--- src/rtl/ahb3lite_sram_arbiter.sv ---
// ahb3lite_sram_arbiter: round-robin two-port front end that
// sequences single NONSEQ AHB3-Lite transfers to an SRAM slave.
module ahb3lite_sram_arbiter #(
  parameter int         ADDR_WIDTH = 32,
  parameter int         DATA_WIDTH = 32,
  parameter logic [3:0] HPROT_VAL  = 4'b0011
) (
  input  logic                  HCLK,
  input  logic                  HRESET,
  input  logic [1:0]            req_i,
  input  logic [1:0]            we_i,
  input  logic [ADDR_WIDTH-1:0] addr0_i,
  input  logic [ADDR_WIDTH-1:0] addr1_i,
  input  logic [2:0]            size0_i,
  input  logic [2:0]            size1_i,
  input  logic [DATA_WIDTH-1:0] wdata0_i,
  input  logic [DATA_WIDTH-1:0] wdata1_i,
  output logic [1:0]            ack_o,
  output logic                  err_o,
  output logic [DATA_WIDTH-1:0] rdata_o,
  output logic                  HSEL,
  output logic [ADDR_WIDTH-1:0] HADDR,
  output logic [DATA_WIDTH-1:0] HWDATA,
  output logic                  HWRITE,
  output logic [2:0]            HSIZE,
  output logic [2:0]            HBURST,
  output logic [3:0]            HPROT,
  output logic [1:0]            HTRANS,
  output logic                  HREADY,
  input  logic [DATA_WIDTH-1:0] HRDATA,
  input  logic                  HREADYOUT,
  input  logic                  HRESP
);

  typedef enum logic [1:0] {
    S_IDLE,
    S_ADDR,
    S_DATA,
    S_MISALIGN
  } state_t;

  localparam logic [1:0] HT_IDLE   = 2'b00;
  localparam logic [1:0] HT_NONSEQ = 2'b10;

  state_t                state_q, state_d;
  logic                  last_q, last_d;
  logic                  owner_q, owner_d;
  logic [DATA_WIDTH-1:0] wdata_q, wdata_d;
  logic                  hsel_q, hsel_d;
  logic [ADDR_WIDTH-1:0] haddr_q, haddr_d;
  logic [DATA_WIDTH-1:0] hwdata_q, hwdata_d;
  logic                  hwrite_q, hwrite_d;
  logic [2:0]            hsize_q, hsize_d;
  logic [1:0]            htrans_q, htrans_d;
  logic [1:0]            ack_q, ack_d;
  logic                  err_q, err_d;
  logic [DATA_WIDTH-1:0] rdata_q, rdata_d;

  logic [1:0]            elig;
  logic                  grant;
  logic                  pick;
  logic                  sel_we;
  logic [ADDR_WIDTH-1:0] sel_addr;
  logic [2:0]            sel_size;
  logic [DATA_WIDTH-1:0] sel_wdata;

  function automatic logic misaligned(
    input logic [2:0] sz,
    input logic [1:0] lo
  );
    logic bad;
    unique case (sz)
      3'b000:  bad = 1'b0;
      3'b001:  bad = lo[0];
      3'b010:  bad = |lo;
      default: bad = 1'b1;
    endcase
    return bad;
  endfunction

  // A requester whose ack is showing this cycle is finishing, not asking.
  assign elig = req_i & ~ack_q;

  always_comb begin
    state_d  = state_q;
    last_d   = last_q;
    owner_d  = owner_q;
    wdata_d  = wdata_q;
    hsel_d   = hsel_q;
    haddr_d  = haddr_q;
    hwdata_d = hwdata_q;
    hwrite_d = hwrite_q;
    hsize_d  = hsize_q;
    htrans_d = htrans_q;
    ack_d    = 2'b00;
    err_d    = err_q;
    rdata_d  = rdata_q;
    grant    = 1'b0;
    pick     = 1'b0;

    unique case (state_q)
      S_IDLE: begin
        if (|elig) begin
          grant = 1'b1;
          pick  = (&elig) ? ~last_q : elig[1];
        end
      end
      S_ADDR: begin
        state_d  = S_DATA;
        hsel_d   = 1'b0;
        htrans_d = HT_IDLE;
        hwdata_d = wdata_q;
      end
      S_DATA: begin
        if (HREADYOUT) begin
          ack_d[owner_q] = 1'b1;
          err_d          = HRESP;
          rdata_d        = HRDATA;
          state_d        = S_IDLE;
          if (elig[~owner_q]) begin
            grant = 1'b1;
            pick  = ~owner_q;
          end
        end
      end
      S_MISALIGN: begin
        ack_d[owner_q] = 1'b1;
        err_d          = 1'b1;
        rdata_d        = '0;
        state_d        = S_IDLE;
      end
      default: state_d = S_IDLE;
    endcase

    sel_we    = pick ? we_i[1]  : we_i[0];
    sel_addr  = pick ? addr1_i  : addr0_i;
    sel_size  = pick ? size1_i  : size0_i;
    sel_wdata = pick ? wdata1_i : wdata0_i;

    if (grant) begin
      owner_d = pick;
      last_d  = pick;
      wdata_d = sel_wdata;
      if (misaligned(sel_size, sel_addr[1:0])) begin
        state_d = S_MISALIGN;
      end else begin
        state_d  = S_ADDR;
        hsel_d   = 1'b1;
        htrans_d = HT_NONSEQ;
        haddr_d  = sel_addr;
        hwrite_d = sel_we;
        hsize_d  = sel_size;
      end
    end
  end

  always_ff @(posedge HCLK) begin
    if (HRESET) begin
      state_q  <= S_IDLE;
      last_q   <= 1'b1;
      owner_q  <= 1'b0;
      wdata_q  <= '0;
      hsel_q   <= 1'b0;
      haddr_q  <= '0;
      hwdata_q <= '0;
      hwrite_q <= 1'b0;
      hsize_q  <= 3'b000;
      htrans_q <= HT_IDLE;
      ack_q    <= 2'b00;
      err_q    <= 1'b0;
      rdata_q  <= '0;
    end else begin
      state_q  <= state_d;
      last_q   <= last_d;
      owner_q  <= owner_d;
      wdata_q  <= wdata_d;
      hsel_q   <= hsel_d;
      haddr_q  <= haddr_d;
      hwdata_q <= hwdata_d;
      hwrite_q <= hwrite_d;
      hsize_q  <= hsize_d;
      htrans_q <= htrans_d;
      ack_q    <= ack_d;
      err_q    <= err_d;
      rdata_q  <= rdata_d;
    end
  end

  assign HSEL    = hsel_q;
  assign HADDR   = haddr_q;
  assign HWDATA  = hwdata_q;
  assign HWRITE  = hwrite_q;
  assign HSIZE   = hsize_q;
  assign HTRANS  = htrans_q;
  assign HBURST  = 3'b000;
  assign HPROT   = HPROT_VAL;
  assign HREADY  = HREADYOUT;
  assign ack_o   = ack_q;
  assign err_o   = err_q;
  assign rdata_o = rdata_q;

endmodule

--- config.mk ---
export PLATFORM = ihp-sg13g2
export DESIGN_NAME = ahb3lite_sram_arbiter
export DESIGN_NICKNAME = d
export VERILOG_FILES = /design/src/rtl/ahb3lite_sram_arbiter.sv
export SDC_FILE = /design/constraint.sdc
export NUM_CORES = 1
export LEC_CHECK = 0
export BUFFER_PORTS_ARGS = -buffer_cell sg13g2_buf_2
export CAP_MARGIN = 25
export CORE_ASPECT_RATIO = 1.75
export CORE_MARGIN = 24
export CORE_UTILIZATION = 50
export DETAILED_ROUTE_END_ITERATION = 8
export PLACE_DENSITY = 0.77
export SYNTH_ARGS = -nofsm -noshare
export SYNTH_HDL_FRONTEND = slang
export SYNTH_SLANG_ARGS = --single-unit
--- constraint.sdc ---
create_clock -name HCLK -period 3.79 [get_ports HCLK]
set_input_delay 0.758 -clock HCLK [delete_from_list [all_inputs] [get_ports HCLK]]
set_output_delay 0.758 -clock HCLK [all_outputs]
set_load 0.03 [all_outputs]
# == After elaboration in Yosys (flattened, before gate mapping) ==
# Cells that the tools add are included.
# word_totals
reg_bits,142
out_inout_bits,114
latch_bits,0
n_memories,0
ramBits,0
rom_bits,0
inputBits,174
# classes
muxes,35
n_shift,0
bitwise,5
eq_ne,7
addsub,0
n_reduce_logical,11
div_mod_pow,0
magnitude_cmp,3
n_mul,0
# op_table
operator,n
$mux W32,3
$pmux W32 S2,1
$mux W1,16
$mux W2,7
$reduce_and A2 Y1,4
$pmux W1 S2,3
$pmux W2 S3,1
$eq A2 B2 Y1 const B,2
$lt A1 B2 Y1 const B,2
$pmux W2 S2,1
$reduce_bool A4 Y1,1
$reduce_or A2 Y1,2
$eq A3 B1 Y1 const B,1
$eq A3 B2 Y1 const B,1
$logic_not A3 Y1,1
$mux W3,1
$ne A3 B3 Y1 const B,1
$not A1 Y1,3
$pmux W1 S3,1
$and A2 B2 Y2,1
$eq A2 B1 Y1 const B,1
$logic_not A2 Y1,1
$ne A2 B2 Y1 const B,1
$not A2 Y2,1
other kinds (4),4

# == Longest topological paths before layout ==
# Gate-level depths: netlist of run 1.
# logic_depth
ltp_word,13
depth_mapped,11
ltp_nobuf,6

# == Worst setup path after synthesis of run 1 ==
# Ideal clock, no wire load.
# synth_path
path_kind,input -> register
startpoint,input req_i[1]
endpoint,register haddr_q[10] (netlist: HADDR[10])
setup_time_ps,132
cell_stages,9
n_path_buf,3
required_time_ps,3658
path_slack_ps,1903
arrival_time_ps,1755
cell_sequence,nor2b_2 -> and3_1 -> buf_8 -> or4_1 -> a221oi_1 -> buf_8 -> buf_16 -> nand2b_1 -> a21oi_2
# synth_between
elab_chain_len,12
word_cells_on_any_way,24
classes_between,eq/ne: 2; mux: 15; bitwise: 2; reduce/logical: 5
# synth_rtl
element,line_no,source
start: declaration,10,"input logic [1:0] req_i,"
$and A2 B2 Y2 (*),82,assign elig = req_i & ~ack_q;
$mux W1 (implied by the code) (2 in series),120,if (elig[~owner_q]) begin
$mux W1,120,
$mux W1,115,if (HREADYOUT) begin
$pmux W1 S2,101,unique case (state_q)
$mux W3 / $mux W32 (equally long branches),"137, 136",
$eq A3 B2 Y1 (tied with other cells),72,unique case (sz)
$pmux W1 S3,72,
$mux W1,140,if (grant) begin
$not A1 Y1 (no line),--,
$reduce_and A2 Y1 (no line),--,
end signal: assignment,178,haddr_q <= haddr_d;
end: declaration,50,"logic [ADDR_WIDTH-1:0] haddr_q, haddr_d;"
# Mark *: on every way between the ends. The rest lies on a longest branch, timed or not. The select of a mux whose other input is x is not followed.
# A chain may end at the register's enable or synchronous reset.

# == Worst setup path in the final report of run 1 ==
# layout_path
startpoint,input req_i[1]
endpoint,register haddr_q[2] (netlist: HADDR[2])
# Same word-level chain as after synthesis.

==> results of run 1 <==
-- cell usage in the layout, fill, tap and decap left out, drive strengths merged --
cell type  synthesis  routed
a21o               4       4
a21oi             72      72
a221oi             3       3
a22oi             32      32
and2               3       3
and3               2       2
and4               1       1
buf               66     403
dfrbpq           142     142
inv                4      18
mux2              67      67
nand2            102     102
nand2b            34      34
nand3              2       2
nand3b             2       2
nor2             104     104
nor2b              5       5
nor3              36      36
o21ai              4       4
or3                2       2
or4                2       2
tiehi              1     144
tielo              1       5
-- cells by family (layout without fill, tap and decap cells) --
family          after synthesis  in the layout
compound gates              115            115
buf+inv                      70            421
other cells                   2            149
mux                          67             67
simple gates                295            295
flops                       142            142
-- final cells by class --
cell class | count | area [um^2] | area share
clock inverters | 14 | 76.2 | 0.00429
tie cells | 149 | 1080 | 0.0609
repair buffers | 354 | 3080 | 0.173
flip-flops and latches | 142 | 6960 | 0.392
clock buffers | 49 | 1500 | 0.0848
multi-input cells | 477 | 5030 | 0.283
inverters | 4 | 21.8 | 0.00123
-- synthesized netlist by cell type (all sizes together) (2+ instances only) --
cell type    n  area (um^2)
nor2       104          762
buf         66          894
o21ai        4         36.3
dfrbpq     142         6960
nand2b      34          308
a221oi       3         43.5
mux2        67         1220
inv          4         21.8
nand2      102          856
a21oi       72          855
nand3b       2         25.4
a22oi       32          347
or4          2         30.8
nor3        36          334
nand3        2         18.1
and2         3         27.2
or3          2         25.4
nor2b        5         52.6
a21o         4         50.8
and3         2         25.4
-- power by group --
part / switching (uW) / internal (uW)
registers: 50.1 / 2230
logic: 402 / 301
clock network: 536 / 1260
-- sequential cells by signal (all words and copies together), names as in the netlist, 2 cells and up --
signal,flops
rdata_o,32
HTRANS,2
HWDATA,32
ack_o,2
wdata_q,32
state_q,2
HSIZE,3
HADDR,32
-- per-layer routing --
metal   vias up  global-route usage  wire, um
Metal1     3277                   -         -
Metal2     2690               0.241     16800
Metal3      108               0.145     13800
Metal4        0            0.000800       823
Metal5        -                   0         0
-- how the worst min path moves through the flow --
stage                           from        end  slack [ns]  depth (start not counted)
after global placement      HSIZE[2]   HSIZE[2]        0.26                          1
after CTS                   HSIZE[2]   HSIZE[2]        0.28                          1
after global routing        HSIZE[2]   HSIZE[2]        0.29                          1
final                       HSIZE[2]   HSIZE[2]        0.27                          1
after detailed placement    HSIZE[2]   HSIZE[2]        0.27                          1
after floorplan           wdata_q[0]  HWDATA[0]        0.27                          2
-- worst max-delay path: cells and delay by family --
family	cells	cell delay, ns
buffers and inverters	3	0.53
AO/OA/AOI/OAI	3	0.65
AND/OR/NAND/NOR	3	0.50
-- metrics by stage --
stage	setup slack (ns)	util	area, um^2	cells	total power, uW
5_1_grt	1.44	0.703	17700	1189	4960
2_1_floorplan	1.90	-	14000	838	2820
4_1_cts	1.55	0.703	17700	1189	4800
3_5_place_dp	1.18	0.640	16200	1126	3000
6_report	1.58	0.703	17700	1189	4780
3_3_place_gp	1.27	0.640	16200	1126	2990
==> impl_metrics.toml, run 1 <==
[run_status]
status = "finished, violations left"
violations = "max-fanout violations"

[critical_path]
slowest_delay_ns = 0.49
path_class = "input pin to flop"
reg2reg_depth = 9
crit_top_cell = "buf_1"
crit_end = "HADDR[2]"
worstSetupStartpointType = "input pin"
cp.required_ns = 4.02
slowest_stage = "a221oi_1"
arrival_ns = 2.44
endpoint_kind = "flop"
r2r_setup_slack_ns = 1.71
cp-startpoint = "req_i[1]"
r2r-start = "state_q[0]"
path_cells = "buf_2 -> nor2b_2 -> and4_1 -> o21ai_1 -> a221oi_1 -> buf_1 -> buf_1 -> nand2b_1 -> a21oi_2"
critPathMaxFanout = 8
timing.rr.end = "HADDR[2]"

[clock_tree]
cts_setup_buffers = 0
cts.repair.resized = 0
numCtsBuffers = 49
insertion_delay_ns = 0.36
htree_levels = 5
cts_tree = "done"
hold_buffers = 0
clk_pin_slew_ns = 0.03
clock_tree.root_cell = "buf_8"
clk_path_buf_depth = 3
cts.sinks = 142

[detailed_routing]
drt_iter0_drc = 289
postRouteAntennaNets = 0
vias_per_cell = 5.11
wire_per_inst_um = 26.4
firstDrtPassIters = 4
drc = 0
wl_mm = 31.4
vias = 6075

[yosys]
synth_comb_area_leader = "simple AND/OR/NAND/NOR gates"
synth_cells = 691
synthXorXnorAreaFrac = 0
yosysUniqueCellTypes = 33
synthFlopType = "dfrbpq_1"
synth_compound_gate_area_share = 0.103
yosys.area_share.simple = 0.192
ys_ff_latch = 142
seq_area_frac_synth = 0.539
synth.area.mux_share = 0.0941
ys.warnings.count = 1
syn_avg_cell_area_um2 = 18.7
netlist_area_um2 = 12900

[sta]
hold_viol = 0
rsz0062_at_grt = "no"
post-route-period-util = 0.582
fin_crit_ns = 2.21
skew_ns = 0.00586
drv_slew = 0
finalSetupViolCount = 0
setup_tns_ns = 0
worst_slew_pin_slew_ns = 0.567
worst_slew_margin_rel = 0.774
drv_fanout = 1
hold_slack_ns = 0.272
clock.fmax_mhz = 453

[placed_design]
place_congestion = 0.612
post-dp-hpwl_mm = 25.8
io_buffer_count = 280

[flow_run]
drv_cap = 0

[die]
fp.dieArea_um2 = 44200
io_pins = 288
row_count = 55
initial_core_util = 0.512
well_tap_count = 0
dieWidth_um = 170
dieHeight_um = 261
core_area_um2 = 25200

[finish]
fin_nets = 1351
drive_gt1_frac = 0.340
fillCellCount = 1217
antenna_cells = 0
syn2layout_area_growth_pct = 37.4

[grt]
grt_usage = 0.0943
grt_pass1_vias = 6426
grt_pass1_wl_mm = 46.4
grt_max_degree = 17
grt_antenna_before_repair = 0
gr-total-overflow = 0

[hold_path]
worstHoldPathType = "flop to flop"

[power]
peakVddDrop_mv = 8.02
leakagePower_uw = 0.588
powerDensity_nw_per_um2 = 269
Power figures use the tool's default switching activity.
==> run 2, diff against run 1 <==
--- a/config.mk
+++ b/config.mk
@@ -9,9 +9,9 @@
 export CAP_MARGIN = 25
 export CORE_ASPECT_RATIO = 1.75
 export CORE_MARGIN = 24
-export CORE_UTILIZATION = 50
+export CORE_UTILIZATION = 46
 export DETAILED_ROUTE_END_ITERATION = 8
-export PLACE_DENSITY = 0.77
+export PLACE_DENSITY = 0.74
 export SYNTH_ARGS = -nofsm -noshare
 export SYNTH_HDL_FRONTEND = slang
 export SYNTH_SLANG_ARGS = --single-unit
==> constraint.sdc (replaced) <==
create_clock -name HCLK -period 2 [get_ports HCLK]
set_input_delay 0.4 -clock HCLK [delete_from_list [all_inputs] [get_ports HCLK]]
set_output_delay 0.4 -clock HCLK [all_outputs]
set_load 0.03 [all_outputs]
==> run 2 against run 1 <==
The flow still finishes with violations (max-fanout violations). Setup slack worse by 1.2 ns. Via count down 2.7%. Sequential power up 89%. Combinational power up 96%. Highest routed layer unchanged. Largest power group unchanged. Cell count up 1.2%.
==> impl_metrics.toml, run 2 (synthesized netlist as in run 1, its figures left out) <==
[flow_run]
drv_cap = 0

[sta]
drv_slew = 0
worst_slew_pin_slew_ns = 0.491
finalSetupViolCount = 0
skew_ns = 0.00661
post-route-period-util = 0.799
clock.fmax_mhz = 625
hold_viol = 0
setup_tns_ns = 0
rsz0062_at_grt = "no"
fin_crit_ns = 1.60
drv_fanout = 1
worst_slew_margin_rel = 0.804

[placed_design]
post-dp-hpwl_mm = 25.5
place_congestion = 0.577
io_buffer_count = 280
placed_area_um2 = 16400
place_inst = 1140

[power]
p_int_uw = 7230
peakVddDrop_mv = 8.58
seqPwrFrac = 0.475
powerDensity_nw_per_um2 = 508
leakagePower_uw = 0.705
combPwrFrac = 0.151
p_clk_frac = 0.374
switching_share = 0.206
switchingPower_uw = 1870

[detailed_routing]
firstDrtPassIters = 4
wire_per_inst_um = 25.7
vias_per_cell = 4.91
wl_mm = 31.0
vias = 5911
postRouteAntennaNets = 0
drt_iter0_drc = 193
drc = 0

[critical_path]
arrival_ns = 1.84
cp_num_buf_inv = 2
r2r-start = "state_q[1]"
cp-startpoint = "state_q[1]"
path_class = "flop to flop"
slowest_delay_ns = 0.25
critPathMaxFanout = 8
slowest_stage = "and4_1"
crit_top_cell = "buf_1"
cp.depth = 8
cp_top_family = "simple AND/OR/NAND/NOR gates"
worstSetupStartpointType = "flop"
cp.required_ns = 2.24
reg2reg_depth = 8
path_cells = "nor2b_2 -> and4_1 -> o21ai_1 -> a221oi_1 -> buf_1 -> buf_1 -> nand2b_1 -> a21oi_2"
r2r_setup_slack_ns = 0.40
endpoint_kind = "flop"

[die]
initial_core_util = 0.475
core_area_um2 = 27200
row_count = 57
io_pins = 288
dieHeight_um = 270
well_tap_count = 0
dieWidth_um = 175
fp.dieArea_um2 = 47100

[finish]
regArea_um2 = 6960
final_common_cell = "buf_2"
final_cell_mix = "buf_2, tiehi, dfrbpq_1"
fin_nets = 1365
layoutNonFillerInstCount = 1203
multiInputGateArea_um2 = 5030
final_util = 0.659
fillCellCount = 1329
antenna_cells = 0
postLayoutCellArea_um2 = 17900
syn2layout_area_growth_pct = 38.8
drive_gt1_frac = 0.347

[clock_tree]
cts_tree = "done"
hold_buffers = 0
cts_setup_buffers = 0
insertion_delay_ns = 0.36
clk_path_buf_depth = 3
clock_tree.root_cell = "buf_8"
numCtsBuffers = 49
htree_levels = 5
cts.repair.resized = 0
cts.sinks = 142
clk_pin_slew_ns = 0.03

[grt]
grt_max_degree = 17
grt_antenna_before_repair = 0
grt_pass1_vias = 6568
gr-total-overflow = 0
grt_usage = 0.0876
grt_pass1_wl_mm = 46.4

[hold_path]
hold_path.startpoint = "HRESP"
hold_depth = 3
worstHoldPathType = "input pin to flop"

[run_status]
violations = "max-fanout violations"
status = "finished, violations left"
## run 2: power by group through the flow
stage / logic [uW] / clock network, uW / registers, uW
finish: 1380 / 3400 / 4320
detailed placement: 1380 / 0 / 4350
CTS: 1390 / 3450 / 4320
global placement: 1370 / 0 / 4350
floorplan: 879 / 0 / 4470
global route: 1520 / 3590 / 4340
## run 2: layer usage
layer / share of wire / global-route usage / wire length (um)
Metal5: 0 / 0 / 0
Metal4: 0.015 / 0.00301 / 464
Metal3: 0.43 / 0.134 / 13200
Metal2: 0.56 / 0.224 / 17300
## run 2: per-stage QoR
stage | hold WS, ns | total power [uW] | setup slack (ns)
3_5_place_dp | 0.266 | 5740 | 0.197
6_report | 0.211 | 9100 | 0.401
4_1_cts | 0.191 | 9160 | 0.411
2_1_floorplan | 0.272 | 5340 | 0.471
3_3_place_gp | 0.268 | 5710 | 0.250
5_1_grt | 0.183 | 9450 | 0.281
## run 2: worst min-delay path, stage by stage
cell and delay [ns]:
buf_2 0.06, inv_1 0.03, a221oi_1 0.05
## run 2: layout make-up
type / count / share of cell area
clock buffers: 49 / 0.0839
multi-input cells: 477 / 0.280
flip-flops and latches: 142 / 0.388
inverters: 4 / 0.00121
repair buffers: 368 / 0.182
clock inverters: 14 / 0.00425
tie cells: 149 / 0.0603
## run 2: worst paths after layout
| path | end |
|---|---|
| worst max-delay path | HADDR[14] |
| worst min register to register | HSIZE[2] |
| worst max register to register | HADDR[14] |
| worst min-delay path | err_o |
==> run 3, diff against run 2 <==
--- a/config.mk
+++ b/config.mk
@@ -5,13 +5,14 @@
 export SDC_FILE = /design/constraint.sdc
 export NUM_CORES = 1
 export LEC_CHECK = 0
+export ABC_AREA = 1
 export BUFFER_PORTS_ARGS = -buffer_cell sg13g2_buf_2
 export CAP_MARGIN = 25
 export CORE_ASPECT_RATIO = 1.75
 export CORE_MARGIN = 24
-export CORE_UTILIZATION = 46
+export CORE_UTILIZATION = 50
 export DETAILED_ROUTE_END_ITERATION = 8
-export PLACE_DENSITY = 0.74
+export PLACE_DENSITY = 0.78
 export SYNTH_ARGS = -nofsm -noshare
 export SYNTH_HDL_FRONTEND = slang
 export SYNTH_SLANG_ARGS = --single-unit
==> constraint.sdc (replaced) <==
create_clock -name HCLK -period 1.65 [get_ports HCLK]
set_input_delay 0.33 -clock HCLK [delete_from_list [all_inputs] [get_ports HCLK]]
set_output_delay 0.33 -clock HCLK [all_outputs]
set_load 0.03 [all_outputs]
==> run 3 against run 2 <==
Synthesized area fell by 3.3%. The flow still finishes with violations (max-fanout violations). Critical path depth rose by 5. Clock power rose by 22%. Sequential share of layout area barely moved. Setup slack got worse by 0.24 ns. Clock skew fell by 0.0012 ns. First-iteration DRC count rose by 79%. Sequential power rose by 45%. Synthesized cell count rose by 13%. Worst hold slack got worse by 0.062 ns. Register-to-register slack got worse by 0.24 ns. Via count rose by 9.5%.
==> impl_metrics.toml, run 3 <==
[run_status]
status = "finished, violations left"
violations = "max-fanout violations"

[finish]
fin_nets = 1471
final_common_cell = "buf_2"
drive_gt1_frac = 0.281
fillCellCount = 1177
syn2layout_area_growth_pct = 43.8
layoutNonFillerInstCount = 1309
antenna_cells = 0
final_cell_mix = "buf_2, tiehi, dfrbpq_1"

[clock_tree]
cts.sinks = 142
cts.repair.resized = 0
cts_setup_buffers = 0
clock_tree.root_cell = "buf_8"
htree_levels = 5
clk_path_buf_depth = 3
clk_pin_slew_ns = 0.03
hold_buffers = 0
insertion_delay_ns = 0.37
numCtsBuffers = 49
cts_tree = "done"

[sta]
post-route-period-util = 0.904
drv_slew = 0
rsz0062_at_grt = "yes"
layout_setup_ws_ns = 0.159
hold_slack_ns = 0.149
worst_slew_margin_rel = 0.847
worst_slew_pin_slew_ns = 0.385
hold_viol = 0
clock.fmax_mhz = 671
drv_fanout = 1
fin_crit_ns = 1.49
finalSetupViolCount = 0
skew_ns = 0.00545

[die]
well_tap_count = 0
core_area_um2 = 24300
io_pins = 288
dieHeight_um = 257
fp.dieArea_um2 = 43000
dieWidth_um = 167
row_count = 54
initial_core_util = 0.514

[yosys]
yosysUniqueCellTypes = 26
netlist_area_um2 = 12500
synthFlopType = "dfrbpq_1"
synth.area.mux_share = 0
yosys.area_share.simple = 0.194
seq_area_frac_synth = 0.557
synthTopCellsByArea = "dfrbpq_1, a21oi_1, nor2b_1"
ys.warnings.count = 1
yosysMostFrequentCell = "dfrbpq_1"
synth_cells = 778
synthXorXnorAreaFrac = 0
synth_compound_gate_area_share = 0.175
ys_ff_latch = 142
synth_top_area_frac = 0.557
synth_area_leader_cell = "dfrbpq_1"
syn_avg_cell_area_um2 = 16.0
synth_comb_area_leader = "simple AND/OR/NAND/NOR gates"
netlist_top_cells_count = "dfrbpq_1, a21oi_1, nor2b_1"

[critical_path]
slowest_stage = "dfrbpq_1"
path_class = "flop to flop"
endpoint_kind = "flop"
path_cells = "nand2_2 -> nor2_2 -> nand2_2 -> nand2_2 -> buf_2 -> nor2_1 -> nor2b_1 -> a21oi_2 -> buf_2 -> buf_2 -> nand3_1 -> nand2_1 -> nor2b_1"
cp_num_buf_inv = 3
cp_top_family = "simple AND/OR/NAND/NOR gates"
worstSetupStartpointType = "flop"
critPathMaxFanout = 8
cp.required_ns = 1.89
slowest_delay_ns = 0.22
arrival_ns = 1.73

[detailed_routing]
wl_mm = 31.4
wire_per_inst_um = 24.0
firstDrtPassIters = 4
postRouteAntennaNets = 0
drc = 0
vias_per_cell = 4.94
vias = 6472
drt_iter0_drc = 346

[grt]
gr-total-overflow = 0
grt_max_degree = 17
grt_antenna_before_repair = 0
grt_usage = 0.0973
grt_pass1_wl_mm = 46.9
grt_pass1_vias = 6779

[power]
powerDensity_nw_per_um2 = 780
peakVddDrop_mv = 16.5
leakagePower_uw = 0.510

[placed_design]
io_buffer_count = 280
place_congestion = 0.603
pre_cts_slack_ns = -0.0120
place_inst = 1246
post-dp-hpwl_mm = 25.2

[flow_run]
drv_cap = 0

[hold_path]
worstHoldPathType = "input pin to flop"
[run 3: cell count changes after synthesis, moves of 23 or more]
cell,previous run,this run
nor3_1,35,3
nor2_1,102,38
o21ai_1,4,67
nand2_2,32,9
a21oi_2,37,1
inv_1,4,47
nor2b_1,3,97
mux2_1,67,0
a21oi_1,35,132
nand3_1,2,40
[run 3: final cells by class]
class                           count  area [um^2]  share of cell area
Clock inverter                     14         76.2             0.00425
Clock buffer                       49         1500              0.0838
Sequential cell                   142         6960               0.388
Tie cell                          149         1080              0.0602
Multi-Input combinational cell    513         4610               0.257
Timing Repair Buffer              394         3450               0.192
Inverter                           48          267              0.0149
[run 3: worst paths after layout]
| kind | startpoint | end | slack (ns) | depth (start not counted) |
|---|---|---|---|---|
| worst max-delay path | state_q[1] | HADDR[22] | 0.16 | 13 |
| worst min-delay path | HRESET | HSEL | 0.15 | 2 |
| worst max register to register | state_q[1] | HADDR[22] | 0.16 | 13 |
| worst min register to register | HTRANS[0] | HTRANS[0] | 0.28 | 2 |
[run 3: worst register-to-register path, stage delays in order, from the launching register on]
cell and delay [ns]:
dfrbpq_1 0.22, nand2_2 0.07, nor2_2 0.10, nand2_2 0.07, nand2_2 0.09, buf_2 0.12, nor2_1 0.04, nor2b_1 0.10
a21oi_2 0.09, buf_2 0.12, buf_2 0.13, nand3_1 0.06, nand2_1 0.07, nor2b_1 0.07
[run 3: cell families (layout without fill, tap and decap cells)]
logic type             after synthesis  after routing
buffers and inverters              121            505
AO/OA/AOI/OAI                      233            233
flip-flops                         142            142
other                                2            149
AND/OR/NAND/NOR                    280            280
[run 3: report_power, final]
| group | switching (uW) | internal [uW] |
|---|---|---|
| Combinational | 2230 | 1370 |
| Sequential | 310 | 5940 |
| Clock | 1260 | 2900 |
[run 3: stage by stage]
stage          instance area [um^2]  power (uW)   TNS, ns  utilization
2_1_floorplan                 13600        8580         0            -
3_3_place_gp                  16400        9760         0        0.673
3_5_place_dp                  16400        9840   -0.0208        0.673
4_1_cts                       17900       14000         0        0.738
5_1_grt                       17900       14700  -0.00359        0.739
6_report                      17900       14000         0        0.739
[run 3: layer usage]
| layer | wire [um] | vias up | global-route usage | share of wire |
|---|---|---|---|---|
| Metal1 | - | 3600 | - | - |
| Metal5 | 0 | - | 0 | 0 |
| Metal3 | 15000 | 77 | 0.165 | 0.48 |
| Metal2 | 16000 | 2795 | 0.230 | 0.51 |
| Metal4 | 381 | 0 | 0.00115 | 0.012 |
